## src/rtl/pi_run_ctrl.sv

```systemverilog
// Monte Carlo pi batch sequencer: gates sampling for N points, counts hits,
// issues one divide request and captures the quotient as the pi estimate.
module pi_run_ctrl #(
  parameter int CNT_W   = 27,
  parameter int TIMEOUT = 64
) (
  input  logic             clk,
  input  logic             rst,
  input  logic             i_start,
  input  logic             i_abort,
  input  logic [CNT_W-1:0] i_num_samples,
  input  logic             i_coord_valid,
  input  logic             i_op_lt_1,
  output logic             o_sample_en,
  output logic             o_div_valid,
  output logic [CNT_W-1:0] o_div_x,
  output logic [CNT_W-1:0] o_div_y,
  input  logic             i_div_result_valid,
  input  logic [CNT_W-1:0] i_div_result,
  output logic             o_busy,
  output logic             o_done,
  output logic             o_err,
  output logic [CNT_W+1:0] o_pi_out
);

  localparam int TW = $clog2(TIMEOUT) + 1;

  typedef enum logic [2:0] {
    S_IDLE, S_RUN, S_REQ, S_WAIT, S_DONE
  } state_t;

  state_t           r_state;
  logic [CNT_W-1:0] r_n;
  logic [CNT_W-1:0] r_op_cnt;
  logic [CNT_W-1:0] r_lt_cnt;
  logic [TW-1:0]    r_timer;
  logic             r_sample_en;
  logic             r_div_valid;
  logic [CNT_W-1:0] r_div_x;
  logic [CNT_W-1:0] r_div_y;
  logic             r_busy;
  logic             r_done;
  logic             r_err;
  logic [CNT_W+1:0] r_pi_out;

  logic             w_go;
  logic             w_take;
  logic [CNT_W-1:0] w_op_nxt;
  logic [CNT_W-1:0] w_lt_nxt;

  assign w_go     = i_start & ~i_abort & (i_num_samples != '0);
  assign w_take   = i_coord_valid & (r_op_cnt < r_n);
  assign w_op_nxt = r_op_cnt + CNT_W'(1);
  assign w_lt_nxt = r_lt_cnt + CNT_W'(i_op_lt_1);

  always_ff @(posedge clk or posedge rst) begin
    if (rst) begin
      r_state     <= S_IDLE;
      r_n         <= '0;
      r_op_cnt    <= '0;
      r_lt_cnt    <= '0;
      r_timer     <= '0;
      r_sample_en <= 1'b0;
      r_div_valid <= 1'b0;
      r_div_x     <= '0;
      r_div_y     <= '0;
      r_busy      <= 1'b0;
      r_done      <= 1'b0;
      r_err       <= 1'b0;
      r_pi_out    <= '0;
    end else if (i_abort) begin
      // counters, divider operands and pi_out deliberately hold
      r_state     <= S_IDLE;
      r_sample_en <= 1'b0;
      r_div_valid <= 1'b0;
      r_busy      <= 1'b0;
      r_done      <= 1'b0;
      r_err       <= 1'b0;
    end else begin
      unique case (r_state)
        S_IDLE, S_DONE: begin
          if (w_go) begin
            r_n         <= i_num_samples;
            r_op_cnt    <= '0;
            r_lt_cnt    <= '0;
            r_timer     <= '0;
            r_err       <= 1'b0;
            r_done      <= 1'b0;
            r_busy      <= 1'b1;
            r_sample_en <= 1'b1;
            r_state     <= S_RUN;
          end
        end
        S_RUN: begin
          if (w_take) begin
            r_op_cnt <= w_op_nxt;
            r_lt_cnt <= w_lt_nxt;
            if (w_op_nxt == r_n) begin
              r_sample_en <= 1'b0;
              r_div_valid <= 1'b1;
              r_div_x     <= w_op_nxt;
              r_div_y     <= w_lt_nxt;
              r_state     <= S_REQ;
            end
          end
        end
        S_REQ: begin
          r_div_valid <= 1'b0;
          r_timer     <= '0;
          r_state     <= S_WAIT;
        end
        S_WAIT: begin
          if (i_div_result_valid) begin
            r_pi_out <= {i_div_result, 2'b00};
            r_done   <= 1'b1;
            r_busy   <= 1'b0;
            r_state  <= S_DONE;
          end else if (r_timer == TW'(TIMEOUT - 1)) begin
            r_err   <= 1'b1;
            r_done  <= 1'b1;
            r_busy  <= 1'b0;
            r_state <= S_DONE;
          end else begin
            r_timer <= r_timer + TW'(1);
          end
        end
        default: r_state <= S_IDLE;
      endcase
    end
  end

  assign o_sample_en = r_sample_en;
  assign o_div_valid = r_div_valid;
  assign o_div_x     = r_div_x;
  assign o_div_y     = r_div_y;
  assign o_busy      = r_busy;
  assign o_done      = r_done;
  assign o_err       = r_err;
  assign o_pi_out    = r_pi_out;

endmodule

```

## config.mk

```make
export PLATFORM = asap7
export DESIGN_NAME = pi_run_ctrl
export DESIGN_NICKNAME = d
export VERILOG_FILES = /design/src/rtl/pi_run_ctrl.sv
export SDC_FILE = /design/constraint.sdc
export NUM_CORES = 1
export LEC_CHECK = 0
export ABC_CLOCK_PERIOD_IN_PS = 380
export BUFFER_PORTS_ARGS = -buffer_cell BUFx4_ASAP7_75t_R
export CAP_MARGIN = 5
export CELL_PAD_IN_SITES_DETAIL_PLACEMENT = 1
export CELL_PAD_IN_SITES_GLOBAL_PLACEMENT = 1
export CORE_UTILIZATION = 48
export CORNER = BC
export DETAILED_ROUTE_END_ITERATION = 8
export PLACE_DENSITY_LB_ADDON = 0.1
export SKIP_LAST_GASP = 1
export SLEW_MARGIN = 0
export SYNTH_ARGS = -nofsm -noshare
export SYNTH_HDL_FRONTEND = slang
export SYNTH_SLANG_ARGS = --single-unit
```

## constraint.sdc

```tcl
# times in ps, capacitances in fF
create_clock -name clk -period 380 [get_ports clk]
set_input_delay 19 -clock clk [delete_from_list [all_inputs] [get_ports clk]]
set_output_delay 19 -clock clk [all_outputs]
set_load 1 [all_outputs]
```

After elaboration in Yosys (flattened, before gate mapping)
Cells that the tools add are included.
Widths: inputs -> output; s select.
{"block": "totals", "ff_bits": 177, "word_cells": 92, "output_inout_bits": 88, "input_bits": 61}
{"block": "classes", "n_mux": 37, "bitwise_logic": 4, "n_eq_ne": 16, "addsub": 3, "n_lt_le_gt_ge": 1, "n_reduce_logical": 18}
{"operator": "$pmux 27 s2", "count": 2}
{"operator": "$mux 27", "count": 3}
{"operator": "$add 27x1->27", "count": 1}
{"operator": "$add 27x1->27 const B", "count": 1}
{"operator": "$eq 27x27->1", "count": 1}
{"operator": "$lt 27x27->1", "count": 1}
{"operator": "$reduce_bool 27->1", "count": 1}
{"operator": "$mux 7", "count": 3}
{"operator": "$pmux 7 s3", "count": 1}
{"operator": "$reduce_and 4->1", "count": 5}
{"operator": "$mux 3", "count": 6}
{"operator": "$mux 1", "count": 16}
{"operator": "$ne 3x3->1 const B", "count": 5}
{"operator": "$pmux 3 s4", "count": 1}
{"operator": "$reduce_and 3->1", "count": 4}
{"operator": "$reduce_bool 3->1", "count": 4}
{"operator": "$pmux 1 s2", "count": 5}
{"operator": "$ne 2x2->1 const B", "count": 4}
{"operator": "$add 7x1->7 const B", "count": 1}
{"operator": "$eq 7x6->1 const B", "count": 1}
{"operator": "$eq 3x2->1 const B", "count": 2}
{"operator": "$reduce_and 5->1", "count": 1}
{"operator": "$ne 4x4->1 const B", "count": 1}
{"operator": "$and 1x1->1", "count": 3}
{"operator": "other kinds (6)", "count": 6}

Longest topological paths before layout
Gate-level depths: netlist (run 1).
{"block": "logic_depth", "ltp_word": 6, "ltp_mapped": 13, "mapped_depth_nobuf": 8}

Least setup slack after synthesis (run 1)
No wires, ideal clock.
{"block": "synth_path", "path_type": "register to register", "startpoint": "register r_op_cnt[4]", "endpoint": "register r_div_x[18], in the netlist o_div_x[18]", "required_time_ps": 365.3, "path_slack_ps": 41.6, "path_buffers": 5, "setup_time_ps": 14.7, "synth_period_minus_slack_ps": 338.4, "t_arrival_ps": 323.8, "path_stages_with_launch": 14, "path_cell_list": "DFFASRHQNx1 BUFx6f OR5x1 BUFx3 OR3x1 BUFx3 OR3x1 XNOR2x2 AND5x1 AND4x2 BUFx6f BUFx6f AO21x1 OA21x2"}
{"block": "synth_between", "elab_chain_len": 3, "word_cells_on_any_way": 5, "classes_between": "add/sub (1); order compare (1); eq/ne (1); bitwise (1); reduce/logical (1)"}
{"item": "start: declaration", "line_no": "34", "source": "logic [CNT_W-1:0] r_op_cnt;"}
{"item": "start signal: assignment", "line_no": "96", "source": "r_op_cnt <= w_op_nxt;"}
{"item": "$add 27x1->27 or $lt 27x27->1 (tied branches)", "line_no": "53, 52"}
{"item": "$eq 27x27->1 or $and 1x1->1 (tied branches)", "line_no": "98, 52"}
{"item": "$reduce_and 4->1 (no source line)"}
{"item": "end signal: assignment", "line_no": "101", "source": "r_div_x <= w_op_nxt;"}
{"item": "end: declaration", "line_no": "39", "source": "logic [CNT_W-1:0] r_div_x;"}
Parallel ways exist; a longest one is shown, timed or not.
A chain may end at the register's enable or synchronous reset.

Worst setup path after layout (run 1)
{"block": "layout_path", "startpoint": "register r_op_cnt[12]", "endpoint": "register r_div_y[14], in the netlist o_div_y[14]"}
{"block": "layout_between", "elab_chain_len": 3, "word_cells_on_any_way": 5, "classes_between": "add/sub (1); order compare (1); eq/ne (1); bitwise (1); reduce/logical (1)"}
{"item": "$add 27x1->27 or $lt 27x27->1 (tied branches)", "line_no": "53, 52"}
{"item": "$eq 27x27->1 or $and 1x1->1 (tied branches)", "line_no": "98, 52"}
{"item": "$reduce_and 4->1 (no source line) *"}
{"item": "end signal: assignment", "line_no": "102", "source": "r_div_y <= w_lt_nxt;"}
{"item": "end: declaration", "line_no": "40", "source": "logic [CNT_W-1:0] r_div_y;"}
Every way passes the cells marked *; elsewhere a longest branch is shown, timed or not.

==> key figures, run 1 <==
Clocking
  – Reg clk slew, reported paths: 13 ps
  – TritonCTS buffer count: 17
  – Root Driver: BUFx4
  – Clk sink count: 177
  – CTS tree: built
  – Clock Path Buffers: 2
  – H-Tree Depth: 4
  – CTS resizes: 0
  – Clock Latency Late Sink: 65 ps

Global route
  – GR Overflow Total: 0
  – Largest net degree at the start of global routing: 70
  – Gr usage total: 11.8%
  – Vias in the first global route: 11500
  – First-pass GRT wire length: 5940 µm

Logic synthesis
  – Largest cells by area after synthesis: DFFASRHQNx1 44%, OA21x2 9.6%, XNOR2x2 6.3%
  – Syn avg cell area: 0.141 µm²
  – Netlist cell types: 43
  – Synthesized area: 154 µm²
  – Largest family of logic cells by synthesized area: compound AO/OA/AOI/OAI gates
  – Adder-cell share of the synthesized area: 0.171%
  – Top cell type's share of synthesized area: 43.6%
  – Syn. warnings: 1
  – Top FF cell, synth: DFFASRHQNx1
  – Register area share after synthesis: 43.6%
  – Simple-Gate Fraction of Synth Area: 15.7%
  – Asr flop ratio synth: 100%
  – Compound-gate portion of the synthesized area: 24.4%
  – Mapped Cells: 1087
  – Yosys reg bits: 177
  – XOR/XNOR Fraction of Synth Area: 8.27%
  – Post-synth top area cell: DFFASRHQNx1

STA
  – Fin crit share: 97.0%
  – F_max: 2.71 GHz
  – Post-route minimum period: 369 ps
  – Worst Tran Pin Value: 233 ps
  – Worst hold slack: -3.22 ps
  – Setup TNS: 0 ps
  – Final Slew Violations: 0
  – Final hold violations: 2
  – Worst Skew: 5.24 ps
  – RSZ-0062 raised after global routing: false
  – Worst slew margin: 27.2%
  – Final setup vio count: 0

Setup path
  – WP data required: 439 ps
  – Crit path largest cell delay: 51 ps
  – Crit path cell chain: OR3x1, OR3x1, OR3x1, XNOR2x2, AND5x1, AND4x2, NAND2x2, BUFx6f, OA21x2
  – CP Max Fanout: 37
  – Worst setup SP type: flop
  – Crit path capture type: flop
  – Critical path class: flop to flop
  – Slowest CP cell: AND4x2
  – Worst path most repeated cell: OR3x1
  – Critical Path AT: 427 ps

Route
  – Post-route DRC violation count: 0
  – Via count: 11800
  – Average routed wire per standard cell: 2.19 µm
  – Top layer reached by signal wires: M5
  – Routed wl M4: 226 µm
  – WL M2: 1410 µm
  – TritonRoute pass-1 iters: 4
  – Via-to-Cell Ratio: 6.91
  – Post-route ant nets: 0
  – WL M3: 2010 µm
  – 1st-iter DRT viols: 304
  – WL final: 3750 µm

Finish
  – Final nets: 1628
  – Diode count: 0
  – Share of layout cells above drive strength 1: 43.9%
  – Cell Count, Final, Fillers Out: 1710
  – Area Growth Syn to Fin: 28.1%

Pwr
  – Power Density: 10800 nW/µm²
  – Leak pwr: 121 nW
  – Total power draw: 2.13 mW
  – Max IR drop VDD: 4.06 mV

Floorplanning
  – CORE AREA: 313 µm²
  – Die height: 19.9 µm
  – Number of cell rows: 65
  – Die W: 19.9 µm
  – # IOs: 149
  – Die ar.: 396 µm²
  – Initial Util: 49.2%

Place
  – Cells after DPL: 1506
  – Placer Congestion: 0.579
  – I/O Buffers: 146
  – DPL Wire Length: 2490 µm

Run status
  – Status: complete, but fails checks
  – Failing checks: hold timing

Flow run
  – Max-cap violations: 0

Hold path
  – Hold Crit Class: input pin to asynchronous set/reset pin
metal layers:
layer | vias up | GRT usage, %
M2 | 6735 | 26.3
M1 | 4438 | -
M5 | 0 | 2.62
M7 | - | 0
M3 | 541 | 26.0
M6 | 0 | 0
M4 | 109 | 2.27
placed cells by master, fill, tap and decap left out, types with 5 or more instances in the layout:
master	instances
AO221x1	6
OR3x1	35
BUFx2	173
AO22x1	6
XOR2x2	16
OA22x2	6
XNOR2x2	60
AO32x1	7
OAI21x1	33
TIEHIx1	177
OR2x2	23
AOI21x1	40
AND5x1	6
AND2x2	28
BUFx4	147
NAND2x1	73
NOR2x1	14
BUFx12	5
OR4x1	26
BUFx3	30
DFFASRHQNx1	177
AND3x1	30
AND4x1	6
BUFx6f	8
INVx1	142
AO21x1	85
OR5x1	10
OA21x2	144
OA211x2	15
BUFx10	16
worst max-delay path, delay by kind of cell (launching register included):
kind	cells	cell delay (ps)
AOI/OAI and AO/OA	1	27
and+or+nand+nor	6	210
buffers and inverters	1	22
DFF	1	51
xor gates and xnor gates	1	23
sequential cells by signal, summed over array words and instances (netlist names):
signal	flops
o_busy	1
o_div_valid	1
r_state	3
o_div_x	27
o_sample_en	1
r_op_cnt	27
o_done	1
r_n	27
o_div_y	27
r_lt_cnt	27
r_timer	7
o_err	1
o_pi_out	27
cells by family (layout without fill, tap and decap cells):
logic type | after synthesis | in the layout
DFF | 177 | 177
AOI/OAI and AO/OA | 352 | 352
xor gates and xnor gates | 79 | 79
other | 2 | 179
adders and majority gates | 2 | 2
buffers and inverters | 215 | 531
and+or+nand+nor | 260 | 260
synthesized netlist by cell type, types with 16 or more instances:
master and count:
INVx1 143, XNOR2x2 60, AOI21x1 40, DFFASRHQNx1 177
NAND2x1 73, XOR2x2 16, BUFx2 60, AO21x1 85
OAI21x1 33, OR4x1 26, AND3x1 31, AND2x2 28
OR2x2 23, OR3x1 35, OA21x2 144
through the flow:
| stage | util [%] | hold WS, ps | setup slack, ps | area (µm²) |
|---|---|---|---|---|
| after floorplan | - | 23.9 | 27.5 | 161 |
| after global placement | 57.0 | 37.0 | 31.5 | 178 |
| after detailed placement | 57.0 | 37.1 | 28.0 | 178 |
| after CTS | 62.9 | 1.61 | 24.0 | 197 |
| after global routing | 63.0 | 4.88 | 5.30 | 197 |
| final | 63.0 | -3.22 | 11.4 | 197 |
what timing repair did:
item / CTS / global route
endpoints found under the hold margin: 76 / 4
endpoints found under the setup margin: 0 / 0
hold buffers: 171 / 1
setup buffers: 0 / 0
cell type report:
type	count	area, µm²
fill	2404	116
multi-input combinational	693	74.6
sequential	177	67.1
timing repair buffer	356	31.2
tie	179	7.83
inverter	143	6.28
clock buffer	25	4.96
tap	130	3.79
clock inverter	7	1.09
worst paths after layout:
kind / slack [ps] / depth (start not counted) / endpoint / from
max in group asynchronous: 250 / 5 / o_pi_out[2]$_DFFE_PP0P_ / rst
hold / removal: -3 / 4 / o_pi_out[17]$_DFFE_PP0P_ / rst
hold reg to reg: 39 / 1 / o_div_y[13]$_DFFE_PP0P_ / o_div_y[13]$_DFFE_PP0P_
setup reg to reg: 11 / 9 / o_div_y[14]$_DFFE_PP0P_ / r_op_cnt[12]$_DFFE_PP0P_
min in group clk: 9 / 5 / o_pi_out[21]$_DFFE_PP0P_ / i_div_result[19]
setup / recovery: 11 / 9 / o_div_y[14]$_DFFE_PP0P_ / r_op_cnt[12]$_DFFE_PP0P_
power by group:
group | internal [mW] | total, mW | switching, mW
Sequential | 0.646 | 0.775 | 0.129
Combinational | 0.413 | 0.699 | 0.286
Clock | 0.377 | 0.660 | 0.283
Total | 1.44 | 2.13 | 0.698
(Power assumes the default switching activity.)
==> inputs of run 2 (changes only) <==
- HOLD_SLACK_MARGIN: not set -> 8.0
- SLEW_MARGIN: 0 -> 10
==> run 2 against run 1 <==
  * The flow now finishes without violations
  * Register-to-register slack about the same
  * Worst hold slack better by 15 ps
  * Flip-flop and latch count unchanged
  * Critical endpoint unchanged
  * Clock skew down 0.30 ps
  * Fmax about the same
  * Largest power group unchanged
  * Combinational power up 3.1%
  * Wire length up 7.8%
  * First-iteration DRC count down 18%
  * Sequential share of layout area down 0.73 points
  * Cell area up 2.2%
  * Largest cell class unchanged
  * Cell count up 3.5%
  * Clock power about the same
==> key figures, run 2 (synthesis results as in run 1) <==
Run status
  – Status: completed

STA
  – Post-route minimum period: 369 ps (+0.0628 ps)
  – Worst hold slack: 12.1 ps (+15.3 ps)
  – Worst slew margin: 30.9% (+3.7 points)
  – Final Slew Violations: 0 (unchanged)
  – Final setup vio count: 0 (unchanged)
  – Setup TNS: 0 ps (unchanged)
  – Worst Tran Pin Value: 221 ps (-11.8 ps)
  – Fin crit share: 97.0% (about the same)
  – Worst Skew: 4.94 ps (-0.300 ps)
  – F_max: 2.71 GHz (about the same)
  – Final hold violations: 0 (-2)
  – RSZ-0062 raised after global routing: false

Finish
  – Share of layout cells above drive strength 1: 45.9% (+2.0 points)
  – Most common cell after layout, fill and taps aside: BUFx2
  – Cell Count, Final, Fillers Out: 1769 (+3.5%)
  – Area Growth Syn to Fin: 30.9%
  – Final nets: 1687 (+3.6%)
  – Commonest cells after routing, fill and taps aside: 232 x BUFx2, 177 x DFFASRHQNx1, 177 x TIEHIx1
  – Diode count: 0 (unchanged)

Floorplanning
  – Die W: 19.9 µm (unchanged)
  – Die ar.: 396 µm² (unchanged)
  – CORE AREA: 313 µm² (unchanged)
  – Die height: 19.9 µm (unchanged)
  – Number of cell rows: 65 (unchanged)
  – Initial Util: 49.2% (unchanged)
  – # IOs: 149 (unchanged)

Clocking
  – Clock Latency Late Sink: 65 ps (about the same)
  – Clock Path Buffers: 2 (unchanged)
  – Post-CTS setup buffer count: 0 (unchanged)
  – TritonCTS buffer count: 17 (unchanged)
  – H-Tree Depth: 4 (unchanged)
  – Root Driver: BUFx4
  – Reg clk slew, reported paths: 13 ps (about the same)
  – CTS tree: built
  – Clk sink count: 177 (unchanged)

Pwr
  – Switching share of power: 33.0% (+0.30 points)
  – Combinational share of power: 33.4% (+0.6 points)
  – Leak pwr: 124 nW (+2.2%)
  – Max IR drop VDD: 4.57 mV (+13%)
  – Clk pwr share: 30.6% (-0.3 points)
  – P_int: 1.45 mW (+0.68%)
  – Switching power: 0.713 mW (+2.1%)
  – Power Density: 10700 nW/µm² (-1.0%)
  – Sequential Power Share: 36.0% (-0.3 points)

Setup path
  – Worst setup SP type: flop
  – CP Max Fanout: 37 (unchanged)
  – Crit path capture type: flop
  – Critical path class: flop to flop
  – R2R setup slack: 11 ps (about the same)
  – Worst r2r src: r_op_cnt[4]$_DFFE_PP0P_
  – Reg2reg end: o_div_y[14]$_DFFE_PP0P_
  – WP data required: 438 ps (about the same)
  – R2R depth: 10 (+1)
  – Critical Path AT: 427 ps (about the same)

Hold path
  – Worst Hold End: r_n[0]$_DFFE_PP0P_
  – WHS Path Cells: 5
  – Hold Crit Class: input pin to flop
  – Hold_sp: i_num_samples[0]

Place
  – DPL Wire Length: 2490 µm (unchanged)
  – I/O Buffers: 146 (unchanged)
  – Placer Congestion: 0.579 (unchanged)
  – Cells after DPL: 1506 (unchanged)

Route
  – Via count: 12400 (+4.8%)
  – Via-to-Cell Ratio: 7.00 (+1.3%)
  – Average routed wire per standard cell: 2.28 µm (+4.2%)
  – Post-route ant nets: 0 (unchanged)
  – TritonRoute pass-1 iters: 4 (unchanged)
  – 1st-iter DRT viols: 248 (-18%)
  – Post-route DRC violation count: 0 (unchanged)
  – WL final: 4040 µm (+7.8%)

Global route
  – Largest net degree at the start of global routing: 70 (unchanged)
  – GR Overflow Total: 0 (unchanged)
  – Gr usage total: 12.8% (+0.97 points)
  – First-pass GRT wire length: 6390 µm (+7.6%)
  – Vias in the first global route: 12100 (+4.8%)

Flow run
  – Max-cap violations: 0 (unchanged)
[run 2: cell types whose count changed in the layout (fill, tap and decap cells not counted), sizes merged]
| cell | previous run | this run |
|---|---|---|
| BUF | 381 | 440 |
[run 2: final cells by class]
type / count / area, µm²
inverters: 143 / 6.28
repair buffers: 415 / 35.5
flip-flops and latches: 177 / 67.1
tie cells: 179 / 7.83
clock inverters: 7 / 1.09
clock buffers: 25 / 4.96
well taps: 130 / 3.79
fillers: 2447 / 112
multi-input cells: 693 / 74.6
[run 2: per-stage QoR]
stage | power, mW | setup slack (ps) | utilization (%) | cell area (µm²)
3_5_place_dp | 1.42 | 28.0 | 57.0 | 178
2_1_floorplan | 1.33 | 27.5 | - | 161
5_1_grt | 2.22 | 5.08 | 64.3 | 201
6_report | 2.16 | 11.3 | 64.3 | 201
4_1_cts | 2.14 | 24.0 | 64.3 | 201
3_3_place_gp | 1.41 | 31.5 | 57.0 | 178
[run 2: what timing repair did]
item                                    in CTS  in global routing
resized for setup                            0                  0
endpoints found under the setup margin       0                  0
endpoints found under the hold margin      136                  5
hold buffers                               229                  2
[run 2: worst max-delay path by stage]
stage | slack (ps) | cells past startpoint | end | from
global route | 5 | 9 | o_div_y[13]$_DFFE_PP0P_ | r_op_cnt[12]$_DFFE_PP0P_
CTS | 24 | 9 | o_div_x[2]$_DFFE_PP0P_ | r_op_cnt[12]$_DFFE_PP0P_
floorplan | 28 | 1 | o_busy$_DFFE_PP0P_ | rst
detailed placement | 28 | 9 | o_div_x[2]$_DFFE_PP0P_ | r_op_cnt[12]$_DFFE_PP0P_
finish | 11 | 10 | o_div_y[14]$_DFFE_PP0P_ | r_op_cnt[4]$_DFFE_PP0P_
global placement | 31 | 9 | o_div_x[7]$_DFFE_PP0P_ | r_op_cnt[12]$_DFFE_PP0P_
[run 2: critical path, cell delays in order, from the launching register on]
cell	delay [ps]
DFFASRHQNx1	44
OR5x1	44
BUFx3	22
OR3x1	27
OR3x1	32
XNOR2x2	24
AND5x1	28
AND4x2	51
NAND2x2	12
BUFx6f	23
OA21x2	27
[run 2: layer usage]
| layer | wire length (µm) | track usage [%] | up-vias |
|---|---|---|---|
| M1 | - | - | 4557 |
| M2 | 1450 | 27.6 | 6977 |
| M3 | 2200 | 29.1 | 731 |
| M4 | 284 | 2.23 | 123 |
| M5 | 114 | 2.80 | 0 |
| M6 | 0 | 0 | 0 |
| M7 | 0 | 0 | - |
[run 2: power groups by stage]
stage	clock (mW)	combinational, mW	sequential [mW]
2_1_floorplan	0	0.581	0.753
4_1_cts	0.665	0.703	0.774
5_1_grt	0.683	0.749	0.784
6_report	0.661	0.721	0.777
3_3_place_gp	0	0.623	0.783
3_5_place_dp	0	0.629	0.786
